### config.mk
export PLATFORM = asap7
export DESIGN_NAME = snd_sample_unpack
export DESIGN_NICKNAME = d
export VERILOG_FILES = /design/src/rtl/snd_pkg.sv /design/src/rtl/snd_word_fifo.sv /design/src/rtl/snd_sample_unpack.sv
export SDC_FILE = /design/constraint.sdc
export NUM_CORES = 1
export LEC_CHECK = 0
export ABC_AREA = 1
export BUFFER_PORTS_ARGS = -buffer_cell BUFx4_ASAP7_75t_R
export CORE_MARGIN = 1
export CORE_UTILIZATION = 45
export CORNER = TC
export DETAILED_ROUTE_END_ITERATION = 8
export PLACE_DENSITY = 0.74
export SLEW_MARGIN = 20
export SYNTH_ARGS = -nofsm -noshare
export SYNTH_HDL_FRONTEND = slang
export SYNTH_SLANG_ARGS = --single-unit
### constraint.sdc
# times in ps, capacitances in fF
create_clock -name clk -period 330 [get_ports clk]
set_input_delay 33 -clock clk [delete_from_list [all_inputs] [get_ports clk]]
set_output_delay 33 -clock clk [all_outputs]
set_load 1 [all_outputs]
### src/rtl/snd_pkg.sv
// snd_pkg: shared types and defaults for the sound sample unpacker.
package snd_pkg;
   localparam int DW_DEF      = 16;
   localparam int AW_DEF      = 3;
   localparam int PREFILL_DEF = 4;
   localparam int FRAME_BYTES = 4;
   typedef enum logic [1:0] {B0 = 2'd0, B1 = 2'd1, B2 = 2'd2, B3 = 2'd3} byte_st_t;
   typedef enum logic {FILL = 1'b0, RUN = 1'b1} play_st_t;
endpackage

### src/rtl/snd_word_fifo.sv
// snd_word_fifo: show-ahead synchronous word FIFO with sync clear.
module snd_word_fifo #(
   parameter int W  = 32,
   parameter int AW = 3
) (
   input  logic          clk,
   input  logic          reset_n,
   input  logic          clr,
   input  logic          push,
   input  logic          pop,
   input  logic [W-1:0]  din,
   output logic [W-1:0]  dout,
   output logic          full,
   output logic          empty,
   output logic [AW:0]   count
);
   logic [W-1:0]  mem [2**AW];
   logic [AW-1:0] wp, rp;
   logic          wr, rd;
   // a push into a full FIFO only lands when a pop frees the slot in the same cycle
   assign wr    = push && (!full || pop);
   assign rd    = pop && !empty;
   assign full  = count[AW];
   assign empty = count == '0;
   assign dout  = mem[rp];
   always_ff @(posedge clk or negedge reset_n)
      if (!reset_n) begin
         wp    <= '0;
         rp    <= '0;
         count <= '0;
      end else if (clr) begin
         wp    <= '0;
         rp    <= '0;
         count <= '0;
      end else begin
         if (wr) wp <= wp + 1'b1;
         if (rd) rp <= rp + 1'b1;
         count <= count + {{AW{1'b0}}, wr} - {{AW{1'b0}}, rd};
      end
   always_ff @(posedge clk)
      if (wr) mem[wp] <= din;
endmodule

### src/rtl/snd_sample_unpack.sv
// snd_sample_unpack: assembles 4-byte frames into stereo samples and
// releases them one per sample tick after a FIFO prefill.
module snd_sample_unpack
   import snd_pkg::*;
#(
   parameter int DW      = DW_DEF,
   parameter int AW      = AW_DEF,
   parameter int PREFILL = PREFILL_DEF
) (
   input  logic          clk,
   input  logic          reset_n,
   input  logic          aclr,
   input  logic          byte_vld,
   input  logic [7:0]    byte_in,
   input  logic          smp_tick,
   output logic [DW-1:0] smp_l,
   output logic [DW-1:0] smp_r,
   output logic          smp_vld,
   output logic [AW:0]   fifo_cnt,
   output logic          ovf,
   output logic          unf,
   output logic          playing
);
   byte_st_t        bst;
   play_st_t        pst;
   logic [DW-1:0]   l;
   logic [7:0]      r_lo;
   logic            push, pop, full, empty;
   logic [2*DW-1:0] word, dout;
   assign push    = byte_vld && bst == B3;
   assign pop     = pst == RUN && smp_tick && !empty;
   assign word    = {l, byte_in, r_lo};
   assign playing = pst == RUN;
   snd_word_fifo #(.W(2*DW), .AW(AW)) u_fifo (
      .clk(clk), .reset_n(reset_n), .clr(aclr), .push(push), .pop(pop),
      .din(word), .dout(dout), .full(full), .empty(empty), .count(fifo_cnt)
   );
   always_ff @(posedge clk or negedge reset_n)
      if (!reset_n) begin
         bst     <= B0;
         pst     <= FILL;
         l       <= '0;
         r_lo    <= '0;
         smp_l   <= '0;
         smp_r   <= '0;
         smp_vld <= 1'b0;
         ovf     <= 1'b0;
         unf     <= 1'b0;
      end else if (aclr) begin
         bst     <= B0;
         pst     <= FILL;
         l       <= '0;
         r_lo    <= '0;
         smp_l   <= '0;
         smp_r   <= '0;
         smp_vld <= 1'b0;
         ovf     <= 1'b0;
         unf     <= 1'b0;
      end else begin
         if (byte_vld) begin
            bst <= byte_st_t'(bst + 2'd1);
            if (bst == B0) l[7:0]  <= byte_in;
            if (bst == B1) l[15:8] <= byte_in;
            if (bst == B2) r_lo    <= byte_in;
         end
         if (push && full && !pop) ovf <= 1'b1;
         smp_vld <= pop;
         if (pop) {smp_l, smp_r} <= dout;
         // an empty tick in RUN falls back to prefill rather than replaying stale data
         if (pst == RUN && smp_tick && empty) begin
            unf <= 1'b1;
            pst <= FILL;
         end else if (pst == FILL && fifo_cnt >= (AW+1)'(PREFILL))
            pst <= RUN;
      end
endmodule

Word-level counts from Yosys, hierarchy flattened
Memories as Yosys holds them, arrays and structs flattened.
Index checks and enable logic that the tools add are counted.
{ "word_totals": {"ramBits": 256, "in_bits": 13, "register_bits": 72, "output_inout_bits": 40, "elab_cells": 80, "n_memories": 1} }
{ "mem_list": {"columns": ["memory", "words", "width", "rd", "rd_ports_with_merged_regs", "write_ports", "line_no", "source"], "rows": [
  ["u_fifo.mem", 8, 32, 1, 0, 1, "snd_word_fifo.sv:17", "logic [W-1:0] mem [2**AW];"]
]} }
{ "classes": {"eq_ne": 3, "muxes": 28, "n_addsub": 5, "n_lt_le_gt_ge": 1, "n_reduce_logical": 28, "bitwise_logic": 1} }
{ "ops": {"columns": ["cell", "n"], "rows": [
  ["2-to-1 mux 16 bit", 6],
  ["2-to-1 mux 8 bit", 5],
  ["nonzero test 2 bit", 9],
  ["2-to-1 mux 3 bit", 4],
  ["2-to-1 mux 1 bit", 10],
  ["logical AND 1 bit", 9],
  ["adder 3 x 1 -> 3 bit (second input constant)", 2],
  ["AND reduction 2 bit", 3],
  ["adder 4 x 1 -> 4 bit", 1],
  ["== test 2 bit (second input constant)", 2],
  [">= comparator 4 x 3 -> 1 bit (second input constant)", 1],
  ["zero test 4 bit", 1],
  ["2-to-1 mux 2 bit", 2],
  ["2-to-1 mux 4 bit", 1],
  ["subtractor 4 x 1 -> 4 bit", 1],
  ["zero test 1 bit", 3],
  ["nonzero test 3 bit", 1],
  ["adder 2 x 1 -> 2 bit (second input constant)", 1],
  ["== test 2 x 1 -> 1 bit (second input constant)", 1],
  ["zero test 2 bit", 1],
  ["logical OR 1 bit", 1],
  ["NOT 1 bit", 1]
]} }

Logic depth before layout (Yosys ltp)
Gate-level depths: netlist (run 1).
{ "logic_depth": {"depth_word": 8, "ltp_mapped": 10, "ltp_nobuf": 9} }

Modules after synthesis
A second synthesis (run 1) with hierarchy kept.
{ "unflattened": {"hier_cells": 1666, "hier_area_um2": 222.564} }
{ "modules_own_cells": {"columns": ["module", "area_per_inst_um2", "cells_per_inst", "instances", "seq_area_each_um2"], "rows": [
  ["snd_word_fifo", 172.525, 1297, 1, 78.440],
  ["snd_sample_unpack", 50.039, 369, 1, 23.503]
]} }

Worst setup path before layout (run 1)
No wires, ideal clock.
{ "synth_timing": {"path_type": "register to register", "from": "register pst, in the netlist playing", "to": "register u_fifo.count[1]", "path_stages_with_launch": 9, "n_path_buf": 1, "period_less_slack_ps": 305.6, "arrival_ps": 281.4, "t_required_ps": 305.7, "setup_time_ps": 24.3, "setup_slack_ps": 24.4, "path_cell_list": "DFFASRHQNx1 -> NOR2x2 -> NOR2x2 -> NOR2x2 -> INVx2 -> BUFx3 -> AOI21x1 -> FAx1 -> NOR2x1"} }
{ "synth_between": {"elab_chain_len": 7, "elab_cells_between_ends": 8, "classes_between": "add/sub: 2; mux: 1; reduce/logical: 5"} }
{ "synth_lines": {"columns": ["element", "line_no", "source"], "rows": [
  ["start, declared", "snd_sample_unpack.sv:25", "play_st_t pst;"],
  ["start signal, assigned", "snd_sample_unpack.sv:41", "pst <= FILL;"],
  ["start signal, assigned", "snd_sample_unpack.sv:51", "pst <= FILL;"],
  ["start signal, assigned", "snd_sample_unpack.sv:72", "pst <= FILL;"],
  ["logical AND 1 bit * (2 in a row)", "snd_sample_unpack.sv:31", "assign pop = pst == RUN && smp_tick && !empty;"],
  ["logical OR 1 bit", "snd_word_fifo.sv:21", "assign wr = push && (!full || pop);"],
  ["logical AND 1 bit", "snd_word_fifo.sv:21", null],
  ["adder 4 x 1 -> 4 bit", "snd_word_fifo.sv:38", "count <= count + {{AW{1'b0}}, wr} - {{AW{1'b0}}, rd};"],
  ["subtractor 4 x 1 -> 4 bit *", "snd_word_fifo.sv:38", null],
  ["2-to-1 mux 4 bit *", "snd_word_fifo.sv:31", "end else if (clr) begin"],
  ["end signal, assigned", "snd_word_fifo.sv:38", null],
  ["end, declared", "snd_word_fifo.sv:15", "output logic [AW:0] count"]
]} }
Every way passes the cells marked *; elsewhere a longest branch is shown, timed or not.
A chain may end at the register's enable or synchronous reset.

Worst setup path in the final report (run 1)
{ "layout_timing": {"from": "register bst[0]", "to": "memory u_fifo.mem[3][9]"} }
{ "layout_between": {"elab_chain_len": 5} }
{ "layout_lines": {"columns": ["element", "line_no", "source"], "rows": [
  ["start, declared", "snd_sample_unpack.sv:24", "byte_st_t bst;"],
  ["start signal, assigned", "snd_sample_unpack.sv:61", "bst <= byte_st_t'(bst + 2'd1);"],
  ["== test 2 bit", "snd_sample_unpack.sv:30", "assign push = byte_vld && bst == B3;"],
  ["logical AND 1 bit", "snd_sample_unpack.sv:30", null],
  ["logical AND 1 bit", "snd_word_fifo.sv:21", null],
  ["2-to-1 mux 1 bit", "snd_word_fifo.sv:41", "if (wr) mem[wp] <= din;"],
  ["2-to-1 mux 1 bit (not written as such)", "snd_word_fifo.sv:41", null],
  ["end, declared", "snd_word_fifo.sv:17", null]
]} }
No other way between the ends.

==> metrics.md, run 1 <==
| Metric | Value |
|---|---|
| CP Launch Type | `flip-flop` |
| Post-synth top area share | `a little under a third` |
| CP endpoint kind | `flip-flop` |
| Number of core rows | `85` |
| Global route overflow | `0` |
| Worst-case reg-to-reg path depth | `6` |
| Final Hold Fails | `0` |
| Hold Crit Class | `in2async` |
| Final #Nets | `roughly 1,900` |
| Largest family of logic cells by synthesized area | `simple AND/OR/NAND/NOR gates` |
| Clock skew | `~9.3 ps` |
| Top-count cell post-synth | `AO21x1` |
| Post-synth ARST share | `roughly 22%` |
| Fmax | `3.12 GHz` |
| Post-synthesis adder-cell area fraction | `less than 1%` |
| Critical path's top delay family | `simple AND/OR/NAND/NOR gates` |
| Critical R2R Capture | `u_fifo.mem[3][9]` |
| Most used cell, CP | `NAND2x1` |
| Post-layout min period | `between 300 and 400 ps` |
| Die area | `629 um2` |
| Chip height | `~25 um` |
| Pre-Repair DR Iteration Count | `4` |
| Worst-Margin Slew | `202 ps` |
| Area contributors post-synth | `DFFHQNx1 (31%), AO21x1 (13%), DFFASRHQNx1 (11%)` |
| Post-DRT Antenna Nets | `0` |
| Layout filler cell count | `~2,600` |
| Final setup vio count | `0` |
| Final max-slew violation count | `0` |
| Cells after synthesis | `1,903` |
| Area fraction in compound gates after synthesis | `a little over a fifth` |
| Post-synth cell types | `28` |
| Simple-gate share of the synthesized area | `about 29%` |
| Post-synthesis sequential area ratio | `42.5%` |
| # diodes | `0` |
| IO Pins | `between 50 and 60` |
| CTS H-tree lvls | `1` |
| Share of layout cells above drive strength 1 | `10.7%` |
| Post-route clock period utilization | `a little over nine tenths` |
| Worst vdd ir | `~0.004 V` |
| Number of global-route vias before repair | `roughly 15,000` |
| Crit Path Category | `reg2reg` |
| Synthesized area | `240 um2` |
| CP max-delay cell | `DFFASRHQNx1` |
| Clock Pin Slew Worst Setup and Hold Paths | `18 ps` |
| Leakage Power | `244 nW` |
| TritonCTS buffer count | `19` |
| CTS root buffer | `BUFx8` |
| RSZ-0062 raised after global routing | `no` |
| Layout area overhead | `6.03%` |
| Setup Buffers After CTS | `0` |
| Gr usage total | `a little over a tenth` |
| Top post-synthesis cells by count | `AO21x1 (358), NAND2x1 (298), OR3x1 (281)` |
| Reg2Reg Setup Slack | `10 ps` |
| Yosys reg bits | `between 300 and 400` |
| Final Power | `around 0.0024 W` |
| Crit path DAT | `slightly below 400 ps` |
| Clock Latency Late Sink | `approximately 89 ps` |
| Top_reg_cell synth | `DFFHQNx1` |
| Vias after detailed routing | `17,400` |
| Synth warn | `1` |
| Xor-xnor portion of the synthesized cell area | `less than 1%` |
| Power Density | `roughly 9400 nW/um2` |
| Core Region | `528 um2` |
| Via-per-instance ratio | `about 8.3` |
| DRT iter0 DRCs | `~390` |
| WL/cell | `approximately 2.7 um` |
| Routability Congestion | `0.563` |
| FF-to-FF Start | `bst[0]` |
| Syn avg cell area | `0.126 um2` |
| CP bufs+invs | `1` |
| Starting Density | `a little under half` |
| Synth area leader | `DFFHQNx1` |
| Final HPWL from detailed placement | `3210 um` |
| Setup_tns | `0 ps` |
| Largest net degree at the start of global routing | `a little under 100` |
| First-pass GRT wire length | `around 8600 um` |
| Die W | `25.1 um` |
| Worst EP required | `401 ps` |
| Max-slew headroom | `between 30% and 40%` |
| Worst path cell trace | `NOR2x1 > NAND2x1 > NOR2x2 > BUFx6f > AO21x1 > NAND2x1` |
| Longest Clk Path Bufs | `3` |
| CTS tree | `built` |
| Clock sink count | `328` |
| PortBufs | `52` |
| Critical Path Fanout Max | `96` |
| CP peak stage delay | `71 ps` |
| Max-Cap Viols | `0` |
| Status | `complete, no violations` |
| Post-detailed-routing wire length | `approximately 5600 um` |
| Post-route DRC | `0` |
==> cell type report <==
type                    instances  area (um2)  area share, %
well taps                     170        4.96           1.95
clock buffers                  31        7.73           3.04
flip-flops and latches        328         102           40.1
clock inverters                 1      0.0729         0.0287
inverters                      74        3.43           1.35
tie cells                      72        3.15           1.24
multi-input cells            1303         120           47.2
repair buffers                120        13.0           5.12
==> routing by layer <==
layer	track usage, %	wire length [um]
M2	25.5	2030
M3	22.3	2860
M4	1.42	647
M5	1.35	109
M6	0	0
M7	0	0
==> kinds of logic (layout without fill, tap and decap cells) <==
logic type	Yosys count	count (layout)
and+or+nand+nor	775	775
buffers and inverters	271	226
xor gates and xnor gates	1	1
DFF	328	328
other	1	72
AOI/OAI and AO/OA	526	526
adders and majority gates	1	1
==> layout by cell type (no fill, tap or decap), types with 5 or more instances in the layout <==
cell / netlist / routed
NOR2x1: 77 / 77
BUFx10: 0 / 7
AOI21x1: 38 / 38
BUFx16f: 0 / 16
TIEHIx1: 1 / 72
AND2x2: 5 / 5
DFFHQNx1: 256 / 256
OAI21x1: 92 / 92
AND3x1: 44 / 44
INVx2: 2 / 5
BUFx6f: 0 / 24
OA21x2: 36 / 36
BUFx2: 188 / 13
INVx1: 71 / 66
OR4x1: 64 / 64
OR3x1: 281 / 281
BUFx4: 1 / 52
AO21x1: 358 / 358
BUFx3: 6 / 32
NAND2x1: 298 / 298
DFFASRHQNx1: 72 / 72
==> stage by stage <==
step / hold slack (ps) / util (%) / setup WS [ps] / area, um2 / instances
after CTS: 0.638 / 48.0 / 10.2 / 254 / 2096
after detailed placement: 62.0 / 46.5 / 13.3 / 245 / 2057
after global routing: 1.84 / 48.2 / 6.43 / 254 / 2099
after global placement: 61.8 / 46.5 / 18.2 / 245 / 2057
after floorplan: 11.8 / - / 24.4 / 243 / 1974
final: 1.17 / 48.2 / 9.96 / 254 / 2099
==> how the worst max path moves through the flow <==
stage,endpoint,slack (ps),depth (start not counted),from
6_report,u_fifo.mem[3][9],10,6,bst[0]
3_3_place_gp,u_fifo.mem[6][22],18,7,playing
2_1_floorplan,u_fifo.count[1],24,8,playing
4_1_cts,u_fifo.count[1],10,7,bst[0]
5_1_grt,u_fifo.count[1],6,7,bst[0]
3_5_place_dp,u_fifo.mem[6][22],13,7,playing
==> repair_timing <==
item,in CTS,in global routing
hold buffers,7,2
hold endpoints to repair,66,25
gates resized for setup,0,2
endpoints found under the setup margin,0,8
==> state kept, by name (all words and copies together) (netlist names) <==
| name | count |
|---|---|
| u_fifo.count | 4 |
| smp_l | 16 |
| u_fifo.wp | 3 |
| r_lo | 8 |
| unf | 1 |
| smp_vld | 1 |
| ovf | 1 |
| l | 16 |
| smp_r | 16 |
| playing | 1 |
| u_fifo.rp | 3 |
| u_fifo.mem | 256 |
| bst | 2 |
==> report_power, final <==
part	switching (W)	total (W)	internal [W]	leakage, nW
registers	0.0000475	0.00121	0.00116	65.2
logic	0.000131	0.000269	0.000138	166
clock network	0.000414	0.000903	0.000488	11.9
==> worst reg2reg max path, stage by stage, from the launching register on <==
cell and delay, ps:
DFFASRHQNx1 71, NOR2x1 18, NAND2x1 24, NOR2x2 29, BUFx6f 46, AO21x1 100, NAND2x1 14
Note: power is estimated with default switching activity, not from simulation.
==> run 2: changes to the inputs <==
--- a/config.mk
+++ b/config.mk
@@ -11,6 +11,7 @@
 export CORE_UTILIZATION = 45
 export CORNER = TC
 export DETAILED_ROUTE_END_ITERATION = 8
+export HOLD_SLACK_MARGIN = 15.0
 export PLACE_DENSITY = 0.74
 export SLEW_MARGIN = 20
 export SYNTH_ARGS = -nofsm -noshare
==> metrics.md, run 2 (synthesis results as in run 1) <==
| Metric | Value |
|---|---|
| Clock sink count | `around 330` |
| Post-route DRC | `0` |
| Die W | `around 25 um` |
| Layout filler cell count | `2,611` |
| Critical Path Fanout Max | `96` |
| Final Power | `roughly 0.0024 W` |
| Worst vdd ir | `0.00398 V` |
| Wire length on M2 | `2010 um` |
| M3 Routed Length | `between 2000 and 3000 um` |
| Post-DRT Antenna Nets | `0` |
| DRT iter0 DRCs | `between 400 and 500` |
| Clk pwr share | `~38%` |
| Fin worst setup slack | `around 10 ps` |
| Worst-case reg-to-reg path depth | `6` |
| Worst EP required | `401 ps` |
| WL/cell | `around 2.7 um` |
| Global route overflow | `0` |
| Worst-Margin Slew | `198 ps` |
| Chip height | `around 25 um` |
| Post-layout min period | `about 320 ps` |
| CP endpoint kind | `flip-flop` |
| Worst slack, placed | `~13 ps` |
| Biggest register | `u_fifo.mem` |
| Reg2Reg Setup Slack | `10 ps` |
| IO Pins | `53` |
| Status | `complete, no violations` |
| Number of core rows | `85` |
| Non-Filler Instances | `around 2,100` |
| CP peak stage delay | `about 71 ps` |
| Layout area overhead | `5.98%` |
| Via-per-instance ratio | `just over 8` |
| Final Hold Fails | `0` |
| Share of layout cells above drive strength 1 | `between 10% and 20%` |
| CTS H-tree lvls | `1` |
| Final #Nets | `between 1,500 and 2,000` |
| Area of the multi-input gates | `between 100 and 150 um2` |
| Comb pwr share | `between 10% and 20%` |
| FF-to-FF Start | `bst[0]` |
| Max reg flops | `~260` |
| Pre-Repair DR Iteration Count | `4` |
| Gr busiest metal | `M2` |
| TritonCTS buffer count | `19` |
| RSZ-0062 raised after global routing | `no` |
| Longest Clk Path Bufs | `3` |
| Dpl cells | `2,057` |
| Vias after detailed routing | `~17,000` |
| # diodes | `0` |
| Fmax | `~3.1 GHz` |
| Critical R2R Capture | `u_fifo.mem[3][9]` |
| M2 GRT Util | `between 20% and 30%` |
| Setup_tns | `0 ps` |
| Die area | `between 600 and 700 um2` |
| Routing usage on M3 | `22.4%` |
| PortBufs | `52` |
| Max-slew headroom | `38.2%` |
| Core Region | `528 um2` |
| Crit path DAT | `roughly 390 ps` |
| CP bufs+invs | `1` |
| Most used cell, CP | `NAND2x1` |
| CP Launch Type | `flip-flop` |
| Commonest cells after routing, fill and taps aside | `AO21x1 (358), NAND2x1 (298), OR3x1 (281)` |
| Switching part of the total | `about 25%` |
| Setup Buffers After CTS | `0` |
| First-pass GRT wire length | `between 8000 and 9000 um` |
| Gr usage total | `10.5%` |
| Final max-slew violation count | `0` |
| Largest net degree at the start of global routing | `97` |
| Max-Cap Viols | `0` |
| Grt M4 use | `about 1.4%` |
| Hold Crit Class | `in2async` |
| Power Internal | `0.00179 W` |
| Register area | `slightly above 100 um2` |
| Post-route clock period utilization | `between 90% and 100%` |
| Clock Pin Slew Worst Setup and Hold Paths | `18 ps` |
| Clock skew | `8.66 ps` |
| CTS tree | `built` |
| Routability Congestion | `0.563` |
| Starting Density | `~45%` |
| Final HPWL from detailed placement | `roughly 3200 um` |
| CTS root buffer | `BUFx8` |
| Final setup vio count | `0` |
| M4 routed WL | `roughly 670 um` |
| Switch Pwr | `approximately 0.00059 W` |
| Worst path cell trace | `NOR2x1 > NAND2x1 > NOR2x2 > BUFx6f > AO21x1 > NAND2x1` |
| Power Density | `9370 nW/um2` |
| Sequential fraction of design power | `about 51%` |
| Final core occ | `48.1%` |
| Post-detailed-routing wire length | `5670 um` |
| Number of global-route vias before repair | `15,500` |
| Most common cell after layout, fill and taps aside | `AO21x1` |
| Clock Latency Late Sink | `89 ps` |
| Leakage Power | `approximately 240 nW` |
| Crit Path Category | `reg2reg` |
| Critical path's top delay family | `simple AND/OR/NAND/NOR gates` |
| CP max-delay cell | `DFFASRHQNx1` |
-- run 2: tightest hold or removal path, stage by stage --
cell and delay (ps):
BUFx2 13, BUFx2 15, BUFx2 15, BUFx4 22
BUFx8 37
-- run 2: stage by stage --
step                      hold slack [ps]  cell area, um2
after floorplan                      11.8             243
after global placement               61.8             245
after detailed placement             62.0             245
after CTS                            19.3             254
after global routing                 16.0             254
final                                17.7             254
-- run 2: worst max-delay path by stage --
stage	startpoint	to	slack, ps	depth (start not counted)
CTS	bst[0]	u_fifo.count[1]	10	7
floorplan	playing	u_fifo.count[1]	24	8
finish	bst[0]	u_fifo.mem[3][9]	10	6
global route	playing	u_fifo.count[1]	5	7
global placement	playing	u_fifo.mem[6][22]	18	7
detailed placement	playing	u_fifo.mem[6][22]	13	7
-- run 2: final cells by class --
| class | count | area share (%) |
|---|---|---|
| repair buffers | 122 | 5.08 |
| flip-flops and latches | 328 | 40.1 |
| well taps | 170 | 1.95 |
| clock inverters | 1 | 0.0287 |
| multi-input cells | 1303 | 47.2 |
| tie cells | 72 | 1.24 |
| inverters | 74 | 1.35 |
| clock buffers | 31 | 3.04 |
-- run 2: power by group through the flow --
| stage | Sequential [W] | Combinational [W] | Clock, W |
|---|---|---|---|
| final | 0.00121 | 0.000268 | 0.000902 |
| after global routing | 0.00121 | 0.000279 | 0.000932 |
| after CTS | 0.00121 | 0.000267 | 0.000903 |
| after detailed placement | 0.00124 | 0.000263 | 0 |
| after global placement | 0.00124 | 0.000261 | 0 |
| after floorplan | 0.00122 | 0.000252 | 0 |
-- run 2: layer usage --
metal / up-vias / share of wire [%]
M7: - / 0
M3: 1273 / 51
M2: 9650 / 35
M5: 2 / 1.9
M1: 6389 / -
M6: 0 / 0.018
M4: 90 / 12
-- run 2: what timing repair did --
item                                    CTS  global route
hold buffers                             12             0
hold endpoints to repair                 83             0
endpoints found under the setup margin    0            15
